File: src/rtl/prod_accum_sat.sv
// prod_accum_sat: accumulates a fixed window of signed products into a
// saturating signed accumulator and presents one result per window.
// The input and output sides each use a valid/ready handshake. The result
// is held under output backpressure, and no new products are taken while
// it is held.
module prod_accum_sat #(
  parameter int IN_WIDTH  = 10,
  parameter int ACC_WIDTH = 12,
  parameter int NUM_TERMS = 8
) (
  input  logic                 clk,
  input  logic                 rst,
  input  logic                 clear,
  input  logic                 in_valid,
  output logic                 in_ready,
  input  logic [IN_WIDTH-1:0]  in_data,
  output logic                 out_valid,
  input  logic                 out_ready,
  output logic [ACC_WIDTH-1:0] out_data,
  output logic                 out_sat
);

  // The count reaches NUM_TERMS-1 at most. Keep at least one bit so that the
  // width stays legal for small windows.
  localparam int CNT_W = (NUM_TERMS > 2) ? $clog2(NUM_TERMS) : 1;
  localparam logic [CNT_W-1:0] LAST_IDX = CNT_W'(NUM_TERMS - 1);

  localparam logic [ACC_WIDTH-1:0] ACC_MAX = {1'b0, {(ACC_WIDTH-1){1'b1}}};
  localparam logic [ACC_WIDTH-1:0] ACC_MIN = {1'b1, {(ACC_WIDTH-1){1'b0}}};

  localparam logic [0:0] ST_ACCUM = 1'b0;
  localparam logic [0:0] ST_HOLD  = 1'b1;

  logic [0:0]           state;
  logic [ACC_WIDTH-1:0] acc;
  logic [CNT_W-1:0]     count;
  logic                 sat_flag;

  logic [IN_WIDTH-1:0]  in_masked;
  logic [ACC_WIDTH:0]   sum_wide;
  logic                 clamp_hi;
  logic                 clamp_lo;
  logic                 clamp;
  logic [ACC_WIDTH-1:0] sum_sat;
  logic                 accept;

  // Handshake flags depend only on state and rst.
  assign in_ready  = ~rst & (state == ST_ACCUM);
  assign out_valid = (state == ST_HOLD);
  assign accept    = in_valid & in_ready;

  // Sign-extended add at ACC_WIDTH+1 bits, followed by the clamp to the accumulator range.
  always_comb begin
    // NOTE: every combinational output is given a default first. A path that
    // leaves a variable unassigned would otherwise infer a latch.
    in_masked = '0;
    if (in_valid) in_masked = in_data;   // keep an idle-bus X out of the adder
    sum_wide = {acc[ACC_WIDTH-1], acc}
             + {{(ACC_WIDTH+1-IN_WIDTH){in_masked[IN_WIDTH-1]}}, in_masked};
    // If the two top bits disagree, the true sum is outside the ACC_WIDTH range.
    clamp_hi = ~sum_wide[ACC_WIDTH] &  sum_wide[ACC_WIDTH-1];
    clamp_lo =  sum_wide[ACC_WIDTH] & ~sum_wide[ACC_WIDTH-1];
    clamp    = clamp_hi | clamp_lo;
    if (clamp_hi)      sum_sat = ACC_MAX;
    else if (clamp_lo) sum_sat = ACC_MIN;
    else               sum_sat = sum_wide[ACC_WIDTH-1:0];
  end

  // Window FSM: accumulate in ACCUM, present and hold the result in HOLD.
  always_ff @(posedge clk or posedge rst) begin
    // NOTE: all state is written with non-blocking assignments. Every
    // register then samples the values from before the edge, whatever order
    // the statements are in.
    if (rst) begin
      state    <= ST_ACCUM;
      acc      <= '0;
      count    <= '0;
      sat_flag <= 1'b0;
      out_data <= '0;
      out_sat  <= 1'b0;
    end else if (clear) begin
      // Abort the window. Any held result is dropped, and out_data keeps its stale value.
      state    <= ST_ACCUM;
      acc      <= '0;
      count    <= '0;
      sat_flag <= 1'b0;
    end else begin
      case (state)
        ST_ACCUM: begin
          if (accept) begin
            if (count == LAST_IDX) begin
              out_data <= sum_sat;
              out_sat  <= sat_flag | clamp;
              acc      <= '0;
              count    <= '0;
              sat_flag <= 1'b0;
              state    <= ST_HOLD;
            end else begin
              acc      <= sum_sat;
              count    <= count + CNT_W'(1);
              sat_flag <= sat_flag | clamp;
            end
          end
        end
        ST_HOLD: begin
          if (out_ready) state <= ST_ACCUM;
        end
        default: state <= ST_ACCUM;
      endcase
    end
  end

endmodule
File: config.mk
export PLATFORM = asap7
export DESIGN_NAME = prod_accum_sat
export DESIGN_NICKNAME = d
export VERILOG_FILES = /design/src/rtl/prod_accum_sat.sv
export SDC_FILE = /design/constraint.sdc
export NUM_CORES = 1
export LEC_CHECK = 0
export ABC_AREA = 1
export BUFFER_PORTS_ARGS = -buffer_cell BUFx4_ASAP7_75t_R
export CORE_MARGIN = 1.5
export CORE_UTILIZATION = 55
export CORNER = WC
export DETAILED_ROUTE_END_ITERATION = 10
export MAX_ROUTING_LAYER = M5
export PLACE_DENSITY_LB_ADDON = 0.08
export SYNTH_ARGS = -nofsm -noshare
export SYNTH_HDL_FRONTEND = slang
export SYNTH_SLANG_ARGS = --single-unit
File: constraint.sdc
# times in ps, capacitances in fF
create_clock -name clk -period 870 [get_ports clk]
set_input_delay 43.5 -clock clk [delete_from_list [all_inputs] [get_ports clk]]
set_output_delay 43.5 -clock clk [all_outputs]
set_load 0.5 [all_outputs]
==> impl_metrics.csv, run 1 <==
group,metric,value,unit
clock_tree,cts-hold-fix-buffers,0,
setup_path,worst-endpoint-required,916,ps
setup_path,cp_max_fo,8,
sta,final_hold_viol_count,0,
setup_path,crit-reg2reg-capture,"out_data[1]",
synth,postSynth.asyncResetShare,100,%
sta,clock.fmax,1390,MHz
sta,setup_clock_skew_after_layout,6.27,ps
drt,detail_route.first_pass.iterations,3,
synth,ys_ff_latch,30,
synth,ys_warn_count,1,
finish,flow.area_growth_from_synthesis,16.1,%
sta,report.final.slew_viol_count,0,
grt,grt_pass1_wl,972,um
power_and_ir_drop,finalPower,67.6,uW
grt,grt.total_usage,8.61,%
setup_path,timing.critical_path.from_type,"flip-flop",
finish,final_layout_size_suffix_gt1_share,26.7,%
synth,synthesis.instances,253,
clock_tree,clock-root-buffer,"BUFx2_ASAP7_75t_R",
setup_path,worst-endpoint-arrival,766,ps
job,timing.max_cap.violations,0,
finish,layout.cells.non_filler,363,
sta,post-route-min-period,720,ps
drt,drc,0,
setup_path,startpoint,"acc[3]",
power_and_ir_drop,irDropWorstVdd,0.000530,V
sta,timing_worst_slew_pin_value,202,ps
drt,detail_route.wirelength.m2,237,um
clock_tree,tritoncts.num_buffers,5,
clock_tree,clk_pin_slew_worst_paths,42,ps
floorplanning,design.portCount,30,
drt,drt-vias-per-instance,5.89,
drt,avgRoutedWirePerCell,1.55,um
outcome,status,"completed",
grt,leftover_overflow_at_the_end_of_global_routing,0,
grt,maximum_number_of_pins_on_one_net_before_global_route_repair,31,
hold_path,hold_path.class,"input port to flip-flop",
synth,synth_top_cell_area_share,34.6,%
setup_path,cp_endpoint,"out_data[1]",
synth,synth_area_leaders,"DFFASRHQNx1_ASAP7_75t_R (35%), AOI21x1_ASAP7_75t_R (7.5%), INVx1_ASAP7_75t_R (6.8%)",
floorplanning,floorplan.die.width,10.7,um
synth,yosysUniqueCellTypes,34,
sta,finalSetupTns,0,ps
floorplanning,start_util,56.7,%
finish,fin_util,65.8,%
setup_path,timing.setup.critical_path_class,"flip-flop to flip-flop",
sta,timing.slew.headroom,37.0,%
power_and_ir_drop,pwr_density_cell,1770,mW/mm2
synth,synth_sequential_area_ratio,34.6,%
synth,yosys_most_used_dff,"DFFASRHQNx1_ASAP7_75t_R",
sta,period_share,82.8,%
drt,totalWireLength,562,um
setup_path,worst_setup_path_end_kind,"flip-flop",
placement,place_congestion,0.521,
setup_path,setup.reg_to_reg.worst_slack,150,ps
clock_tree,cts_tree,"done",
clock_tree,clock_path_buffers,2,
power_and_ir_drop,static_leak,0.410,uW
grt,number_of_global_route_vias_before_repair,2103,
synth,post_synth_instance_area,32.9,um2
drt,routed-wl-m4,34,um
drt,routed-wl-m3,276,um
clock_tree,cts_resized,0,
floorplanning,floorplan.die_area,115,um2
finish,finish.net_count,325,
drt,postRouteAntennaNets,0,
finish,insertedDiodeCount,0,
clock_tree,setup_fix_bufs_post_cts,0,
floorplanning,dieHeight,10.7,um
clock_tree,cts.htree.levels,2,
placement,hpwl,473,um
clock_tree,number_of_clock_sinks_seen_by_cts,30,
synth,postSynthAreaPerCell,0.130,um2
floorplanning,rows,28,
floorplanning,core-area,58.0,um2
setup_path,worst-r2r-cell-count,16,
setup_path,r2r_start,"acc[3]",
finish,nFillCells,336,
synth,post-synth-top-area-cell,"DFFASRHQNx1_ASAP7_75t_R",
sta,setup-violations-final,0,
drt,vias,2139,
placement,port_buffers,29,
placement,place_inst,357,
drt,drt_first_iter_violations,54,
clock_tree,clk_latency_worst_skew_pair,74,ps
sta,rsz0062_at_grt,"false",
state kept, by name (all words and copies together), names as in the netlist:
signal,count
sat_flag,1
acc,12
count,3
out_data,12
out_valid,1
out_sat,1
cell usage in the layout, fill, tap and decap left out, types with 2 or more instances in the layout:
master	instances
OAI22x1_ASAP7_75t_R	2
NAND3x1_ASAP7_75t_R	3
TIEHIx1_ASAP7_75t_R	30
AOI21x1_ASAP7_75t_R	21
AO32x1_ASAP7_75t_R	5
OA21x2_ASAP7_75t_R	6
AND3x1_ASAP7_75t_R	5
BUFx2_ASAP7_75t_R	5
AND2x2_ASAP7_75t_R	9
FAx1_ASAP7_75t_R	2
XOR2x2_ASAP7_75t_R	6
BUFx4_ASAP7_75t_R	29
NAND2x1_ASAP7_75t_R	14
AND3x4_ASAP7_75t_R	2
OR2x2_ASAP7_75t_R	2
NAND2x2_ASAP7_75t_R	7
INVx1_ASAP7_75t_R	50
XOR2x1_ASAP7_75t_R	2
AO21x1_ASAP7_75t_R	15
INVx2_ASAP7_75t_R	3
NOR2x1_ASAP7_75t_R	23
AND2x4_ASAP7_75t_R	2
OAI21x1_ASAP7_75t_R	19
XNOR2x2_ASAP7_75t_R	2
DFFASRHQNx1_ASAP7_75t_R	30
NOR2x2_ASAP7_75t_R	5
through the flow:
step                hold WS, ps  cell area (um2)  setup slack [ps]
CTS                        14.3             38.2               148
global route               12.7             38.2              96.8
floorplan                  74.5             34.1               203
detailed placement          100             37.6               141
finish                     14.5             38.2               150
global placement            100             37.6               158
how the worst min path moves through the flow:
stage	from	end	slack, ps	cells after the start
after global placement	out_ready	out_valid	100	3
after floorplan	clear	count[2]	74	2
after CTS	out_ready	out_valid	14	3
after global routing	out_ready	out_valid	13	3
final	out_ready	out_valid	15	3
after detailed placement	out_ready	out_valid	100	3
cell type report:
cell class	instances	area (um2)	share of cell area, %
multi-input combinational	159	18.0	47.1
inverter	53	2.36	6.19
timing repair buffer	29	2.96	7.76
sequential	30	11.4	29.8
clock buffer	6	0.539	1.41
tap	56	1.63	4.28
tie	30	1.31	3.44
where the power goes:
part | total (uW) | switching, uW | leakage (uW) | internal, uW
clock | 17.7 | 10.1 | 0.00802 | 7.60
sequential | 24.7 | 1.50 | 0.0615 | 23.2
combinational | 25.2 | 14.3 | 0.341 | 10.6
total | 67.6 | 25.8 | 0.410 | 41.3
per-layer routing:
metal | vias to the layer above | GRT usage [%] | share of wire [%]
M1 | 863 | - | -
M2 | 1169 | 15.8 | 42
M3 | 87 | 12.9 | 49
M4 | 20 | 1.89 | 6.0
M5 | 0 | 1.66 | 2.3
M6 | 0 | - | 0
M7 | - | - | 0
critical path, stage by stage (launching register included):
cell and delay, ps:
DFFASRHQNx1_ASAP7_75t_R 92, INVx1_ASAP7_75t_R 35, NAND3x1_ASAP7_75t_R 35, NAND2x1_ASAP7_75t_R 37
NOR2x1_ASAP7_75t_R 33, NAND2x2_ASAP7_75t_R 23, INVx1_ASAP7_75t_R 16, NAND2x1_ASAP7_75t_R 18
AOI21x1_ASAP7_75t_R 18, OAI21x1_ASAP7_75t_R 29, OAI21x1_ASAP7_75t_R 24, FAx1_ASAP7_75t_R 106
NOR2x1_ASAP7_75t_R 74, INVx1_ASAP7_75t_R 60, OAI21x1_ASAP7_75t_R 25, AND3x1_ASAP7_75t_R 41
AO21x1_ASAP7_75t_R 24
cells by family (layout without fill, tap and decap cells):
logic type | Yosys count | after routing | synth area share [%]
compound gates | 71 | 71 | 23.8
other cells | 1 | 30 | 0.133
buf+inv | 63 | 88 | 10.6
simple gates | 74 | 74 | 23.8
xor+xnor | 11 | 11 | 5.50
flops | 30 | 30 | 34.6
fa+ha+maj | 3 | 3 | 1.64
cells in the mapped netlist, drive strengths merged (3+ instances only):
cell,n
OA21,6
XOR2,8
INV,53
AND3,7
NAND3,3
NAND2,21
BUF,10
AO21,16
AO32,5
OAI21,19
AND2,11
XNOR2,3
DFFASRHQN,30
AOI21,21
NOR2,28
(Power assumes the default switching activity.)
==> run 2, diff against run 1 <==
Clock period 870 ps to 690 ps, I/O delays scaled along.
==> run 2 against run 1 <==
Routed wire length fell by 3.7%. Core utilization rose by 1.9 points. Design area rose by 2.9%. Global-route usage fell by 0.41 points. Critical endpoint is now out_data[4]. Largest power group unchanged.
==> impl_metrics.csv, run 2 (synthesis gave the netlist of run 1 again) <==
group,metric,value,unit
finish,nFillCells,329,
drt,postRouteAntennaNets,0,
clock_tree,clock_path_buffers,2,
setup_path,r2r_start,"acc[5]",
sta,timing_worst_slew_pin_value,202,ps
placement,port_buffers,29,
drt,avgRoutedWirePerCell,1.44,um
setup_path,critical_path.n_buffers_inverters,3,
hold_path,hold_path.class,"input port to asynchronous set/reset pin",
setup_path,cp_top_family,"simple AND/OR/NAND/NOR gates",
job,timing.max_cap.violations,0,
sta,final_hold_viol_count,0,
drt,drt_first_iter_violations,45,
power_and_ir_drop,pwr_density_cell,2420,mW/mm2
setup_path,timing.setup.critical_path_class,"flip-flop to flip-flop",
floorplanning,core-area,58.0,um2
floorplanning,dieHeight,10.7,um
grt,grt.total_usage,8.19,%
sta,smallest_hold_slack,15.8,ps
placement,place_inst,364,
floorplanning,floorplan.die.width,10.7,um
finish,flow.area_growth_from_synthesis,19.5,%
floorplanning,floorplan.die_area,115,um2
power_and_ir_drop,irDropWorstVdd,0.000708,V
setup_path,cp_cell_sequence,"INVx1, XOR2x2, NOR2x2, NAND2x2, INVx1, NAND2x1, AOI21x1, OAI21x1, OAI21x1, FAx1, AND2x2, BUFx2, OA21x2, NOR2x1, AO21x2",
sta,period_share,95.8,%
setup_path,worst-endpoint-arrival,707,ps
clock_tree,cts_tree,"done",
grt,leftover_overflow_at_the_end_of_global_routing,0,
sta,setup_clock_skew_after_layout,7.27,ps
setup_path,timing.critical_path.slowest_cell_delay,97,ps
finish,commonest_non_fill_non_tap_cells_in_the_layout,"INVx1_ASAP7_75t_R (48), DFFASRHQNx1_ASAP7_75t_R (30), TIEHIx1_ASAP7_75t_R (30)",
sta,timing.slew.headroom,37.0,%
drt,totalWireLength,541,um
sta,rsz0062_at_grt,"false",
power_and_ir_drop,comb_power_share,34.7,%
finish,final_common_cell,"INVx1_ASAP7_75t_R",
power_and_ir_drop,power_switching_share,35.7,%
sta,setup-violations-final,0,
setup_path,worst-r2r-cell-count,15,
grt,number_of_global_route_vias_before_repair,2049,
setup_path,cp_slowest_cell,"FAx1_ASAP7_75t_R",
setup_path,worst_setup_path_end_kind,"flip-flop",
placement,hpwl,451,um
placement,place_congestion,0.542,
finish,fin_util,67.8,%
power_and_ir_drop,p_int,60.6,uW
clock_tree,cts.htree.levels,2,
drt,drc,0,
clock_tree,clk_pin_slew_worst_paths,47,ps
finish,finish.net_count,335,
grt,maximum_number_of_pins_on_one_net_before_global_route_repair,31,
power_and_ir_drop,total_switching_power,33.9,uW
floorplanning,rows,28,
drt,detail_route.first_pass.iterations,3,
finish,insertedDiodeCount,0,
clock_tree,tritoncts.num_buffers,5,
grt,grt_pass1_wl,930,um
sta,report.final.slew_viol_count,0,
power_and_ir_drop,static_leak,0.432,uW
power_and_ir_drop,p_seq_share,32.7,%
drt,vias,2223,
setup_path,worst-endpoint-required,736,ps
floorplanning,start_util,56.7,%
floorplanning,design.portCount,30,
sta,clock.fmax,1510,MHz
clock_tree,clk_latency_worst_skew_pair,74,ps
drt,drt-vias-per-instance,5.93,
power_and_ir_drop,finalPower,94.9,uW
setup_path,timing.critical_path.from_type,"flip-flop",
sta,post-route-min-period,661,ps
power_and_ir_drop,clock_power_share,32.7,%
setup_path,crit-reg2reg-capture,"out_data[4]",
clock_tree,clock-root-buffer,"BUFx2_ASAP7_75t_R",
setup_path,setup.reg_to_reg.worst_slack,29,ps
setup_path,cp_max_fo,4,
finish,final_layout_size_suffix_gt1_share,30.1,%
finish,largestRegisters,"acc: 12 flops, out_data: 12 flops, count: 3 flops",
clock_tree,number_of_clock_sinks_seen_by_cts,30,
finish,layout.cells.non_filler,375,
sta,finalSetupTns,0,ps
outcome,status,"completed",
[run 2: cell types whose count changed in the layout (fill, tap and decap cells not counted)]
cell | previous run | this run
BUFx8_ASAP7_75t_R | 1 | 3
BUFx3_ASAP7_75t_R | 0 | 1
BUFx2_ASAP7_75t_R | 5 | 14
INVx2_ASAP7_75t_R | 3 | 5
INVx1_ASAP7_75t_R | 50 | 48
[run 2: worst max-delay path by stage]
stage / from / end / slack [ps] / depth (start not counted)
floorplan: acc[3] / acc[0] / 23 / 16
global placement: in_valid / acc[0] / 17 / 14
detailed placement: in_valid / acc[2] / 5 / 14
CTS: acc[3] / acc[2] / 12 / 16
global route: acc[3] / out_data[4] / 0.3 / 17
finish: acc[5] / out_data[4] / 29 / 15
[run 2: through the flow]
step | worst slack, ps | instance area [um2]
detailed placement | 5.46 | 38.1
CTS | 12.4 | 39.0
floorplan | 22.6 | 34.1
global placement | 17.5 | 38.1
finish | 29.1 | 39.3
global route | 0.288 | 39.3
[run 2: layout make-up]
| type | instances | area (um2) | area share (%) |
|---|---|---|---|
| Clock buffer | 8 | 0.889 | 2.26 |
| Inverter | 53 | 2.39 | 6.09 |
| Multi-Input combinational cell | 159 | 18.0 | 45.8 |
| Sequential cell | 30 | 11.4 | 29.0 |
| Tap cell | 56 | 1.63 | 4.16 |
| Tie cell | 30 | 1.31 | 3.34 |
| Timing Repair Buffer | 39 | 3.70 | 9.43 |
[run 2: repair_timing]
item	CTS	global route
gates resized for setup	0	2
setup buffers	0	2
endpoints found under the setup margin	0	14
hold endpoints to repair	0	1
hold buffers	0	1
[run 2: worst reg2reg max path, delay by kind of cell, from the launching register on]
kind / cells / stage delay, ps
AO/OA/AOI/OAI: 5 / 142
XOR/XNOR: 1 / 74
adder cells (fa/ha/maj): 1 / 97
buffers and inverters: 3 / 86
flip-flops: 1 / 89
AND/OR/NAND/NOR: 5 / 145
[run 2: power by group through the flow]
stage | clock network (uW) | registers, uW | logic (uW)
finish | 31.0 | 31.0 | 32.9
global route | 32.2 | 31.2 | 34.8
CTS | 31.0 | 31.0 | 32.5
detailed placement | 0 | 31.8 | 32.5
global placement | 0 | 31.8 | 32.4
floorplan | 0 | 31.7 | 26.5
[run 2: per-layer routing]
layer | track usage (%) | up-vias | wire length [um]
M5 | 1.59 | 0 | 15
M6 | - | 0 | 0
M7 | - | - | 0
M3 | 11.0 | 103 | 234
M4 | 1.68 | 19 | 39
M2 | 16.7 | 1216 | 252
M1 | - | 885 | -
==> run 3, diff against run 2 <==
Settings changed: MAX_ROUTING_LAYER M5 to default.
==> run 3 against run 2 <==
Register-to-register slack about the same. Clock skew grew 0.51 ps. Final cell count increased by 0.27%. Core utilization about the same. Design area barely moved. Setup slack worse by 0.22 ps. First-iteration DRC count increased by 49%. Global-route usage shrank 1.9 points. Non-clock buffer count up 1. Hold slack lost 3.5 ps. Routed wire length is 3.7% higher. Maximum frequency barely moved.
==> impl_metrics.csv, run 3 (synthesis gave the netlist of run 1 again) <==
group,metric,value,unit
outcome,status,"completed",
placement,hpwl,465,um
sta,finalSetupTns,0,ps
finish,commonest_non_fill_non_tap_cells_in_the_layout,"INVx1_ASAP7_75t_R (48), DFFASRHQNx1_ASAP7_75t_R (30), TIEHIx1_ASAP7_75t_R (30)",
power_and_ir_drop,static_leak,0.432,uW
grt,maximum_number_of_pins_on_one_net_before_global_route_repair,31,
drt,drc,0,
floorplanning,core-area,58.0,um2
setup_path,cp_max_fo,4,
clock_tree,cts_tree,"done",
clock_tree,tritoncts.num_buffers,5,
grt,leftover_overflow_at_the_end_of_global_routing,0,
floorplanning,design.portCount,30,
sta,period_share,95.8,%
sta,timing_worst_slew_pin_value,202,ps
setup_path,timing.setup.critical_path_class,"flip-flop to flip-flop",
sta,smallest_hold_slack,12.3,ps
sta,report.final.slew_viol_count,0,
floorplanning,floorplan.die_area,115,um2
clock_tree,clock-root-buffer,"BUFx2_ASAP7_75t_R",
clock_tree,cts.htree.levels,2,
drt,drt-vias-per-instance,5.96,
job,timing.max_cap.violations,0,
grt,grt.total_usage,6.34,%
finish,finish.net_count,336,
setup_path,worst-endpoint-required,741,ps
sta,final_hold_viol_count,0,
finish,largestRegisters,"acc: 12 flops, out_data: 12 flops, count: 3 flops",
clock_tree,clk_latency_worst_skew_pair,77,ps
drt,vias,2241,
sta,post-route-min-period,661,ps
finish,final_common_cell,"INVx1_ASAP7_75t_R",
placement,port_buffers,29,
power_and_ir_drop,irDropWorstVdd,0.000888,V
placement,place_congestion,0.508,
drt,detail_route.first_pass.iterations,2,
finish,insertedDiodeCount,0,
sta,setup_clock_skew_after_layout,7.78,ps
floorplanning,start_util,56.7,%
sta,clock.fmax,1510,MHz
sta,timing.slew.headroom,37.0,%
drt,drt_first_iter_violations,67,
power_and_ir_drop,pwr_density_cell,2400,mW/mm2
floorplanning,dieHeight,10.7,um
hold_path,hold_path.class,"input port to asynchronous set/reset pin",
grt,number_of_global_route_vias_before_repair,1998,
drt,totalWireLength,561,um
sta,setup-violations-final,0,
power_and_ir_drop,finalPower,94.5,uW
floorplanning,floorplan.die.width,10.7,um
setup_path,timing.critical_path.from_type,"flip-flop",
clock_tree,clk_pin_slew_worst_paths,49,ps
setup_path,worst-endpoint-arrival,712,ps
setup_path,worst_setup_path_end_kind,"flip-flop",
finish,flow.area_growth_from_synthesis,19.6,%
drt,postRouteAntennaNets,0,
drt,avgRoutedWirePerCell,1.49,um
clock_tree,clock_path_buffers,2,
clock_tree,number_of_clock_sinks_seen_by_cts,30,
finish,final_layout_size_suffix_gt1_share,30.3,%
floorplanning,rows,28,
grt,grt_pass1_wl,930,um
==> run 3: cell count changes in the layout (fill, tap and decap cells not counted), sizes merged <==
cell / change
INV: +1
==> run 3: cell type report <==
type / instances / area, um2
Fill cell: 344 / 18.7
Clock buffer: 7 / 0.773
Sequential cell: 30 / 11.4
Tap cell: 56 / 1.63
Clock inverter: 1 / 0.0729
Inverter: 53 / 2.39
Multi-Input combinational cell: 159 / 18.0
Timing Repair Buffer: 40 / 3.76
Tie cell: 30 / 1.31
==> run 3: report_power, final <==
group / internal [uW] / switching [uW] / total, uW / leakage [uW]
clock: 15.8 / 14.7 / 30.5 / 0.0143
combinational: 14.3 / 18.4 / 33.0 / 0.356
sequential: 29.2 / 1.75 / 31.0 / 0.0615
==> run 3: per-stage QoR <==
stage	std cells	setup WS, ps	util [%]	area [um2]
2_1_floorplan	282	22.6	-	34.1
3_3_place_gp	364	18.0	65.8	38.1
3_5_place_dp	364	3.73	65.8	38.1
4_1_cts	373	8.93	67.4	39.0
5_1_grt	376	-0.969	67.8	39.3
6_report	376	28.9	67.8	39.3
==> run 3: worst paths after layout <==
check	end	from	cells after the start	slack, ps
worst min register to register	out_data[7]	out_data[7]	3	100
min in group clk	count[2]	clear	3	16
worst min-delay path	out_data[11]	rst	2	12
max in group asynchronous	out_data[7]	rst	2	624
worst max-delay path	out_data[4]	acc[3]	17	29
worst max register to register	out_data[4]	acc[3]	17	29
==> run 3: repair_timing <==
item	4_1_cts	5_1_grt
gates resized for setup	0	2
setup buffers	0	3
hold buffers	1	0
setup endpoints to repair	0	18
endpoints found under the hold margin	1	0
==> run 3: per-layer routing <==
metal | up-vias | global-route usage [%] | wire length (um)
M4 | 17 | 2.17 | 52
M6 | 0 | 0 | 0
M2 | 1229 | 16.5 | 245
M5 | 0 | 1.77 | 18
M1 | 886 | - | -
M7 | - | 0 | 0
M3 | 109 | 10.8 | 245
==> run 3: worst max-delay path: stages, from the launching register on <==
cell and delay, ps:
DFFASRHQNx1_ASAP7_75t_R 97, INVx2_ASAP7_75t_R 24, AOI21x1_ASAP7_75t_R 29, INVx1_ASAP7_75t_R 21, NAND2x1_ASAP7_75t_R 24, NOR2x1_ASAP7_75t_R 31, NAND2x2_ASAP7_75t_R 22, INVx1_ASAP7_75t_R 16
NAND2x1_ASAP7_75t_R 18, AOI21x1_ASAP7_75t_R 18, OAI21x1_ASAP7_75t_R 28, OAI21x1_ASAP7_75t_R 25, FAx1_ASAP7_75t_R 96, AND2x2_ASAP7_75t_R 57, BUFx2_ASAP7_75t_R 39, OA21x2_ASAP7_75t_R 45
NOR2x1_ASAP7_75t_R 16, AO21x2_ASAP7_75t_R 26
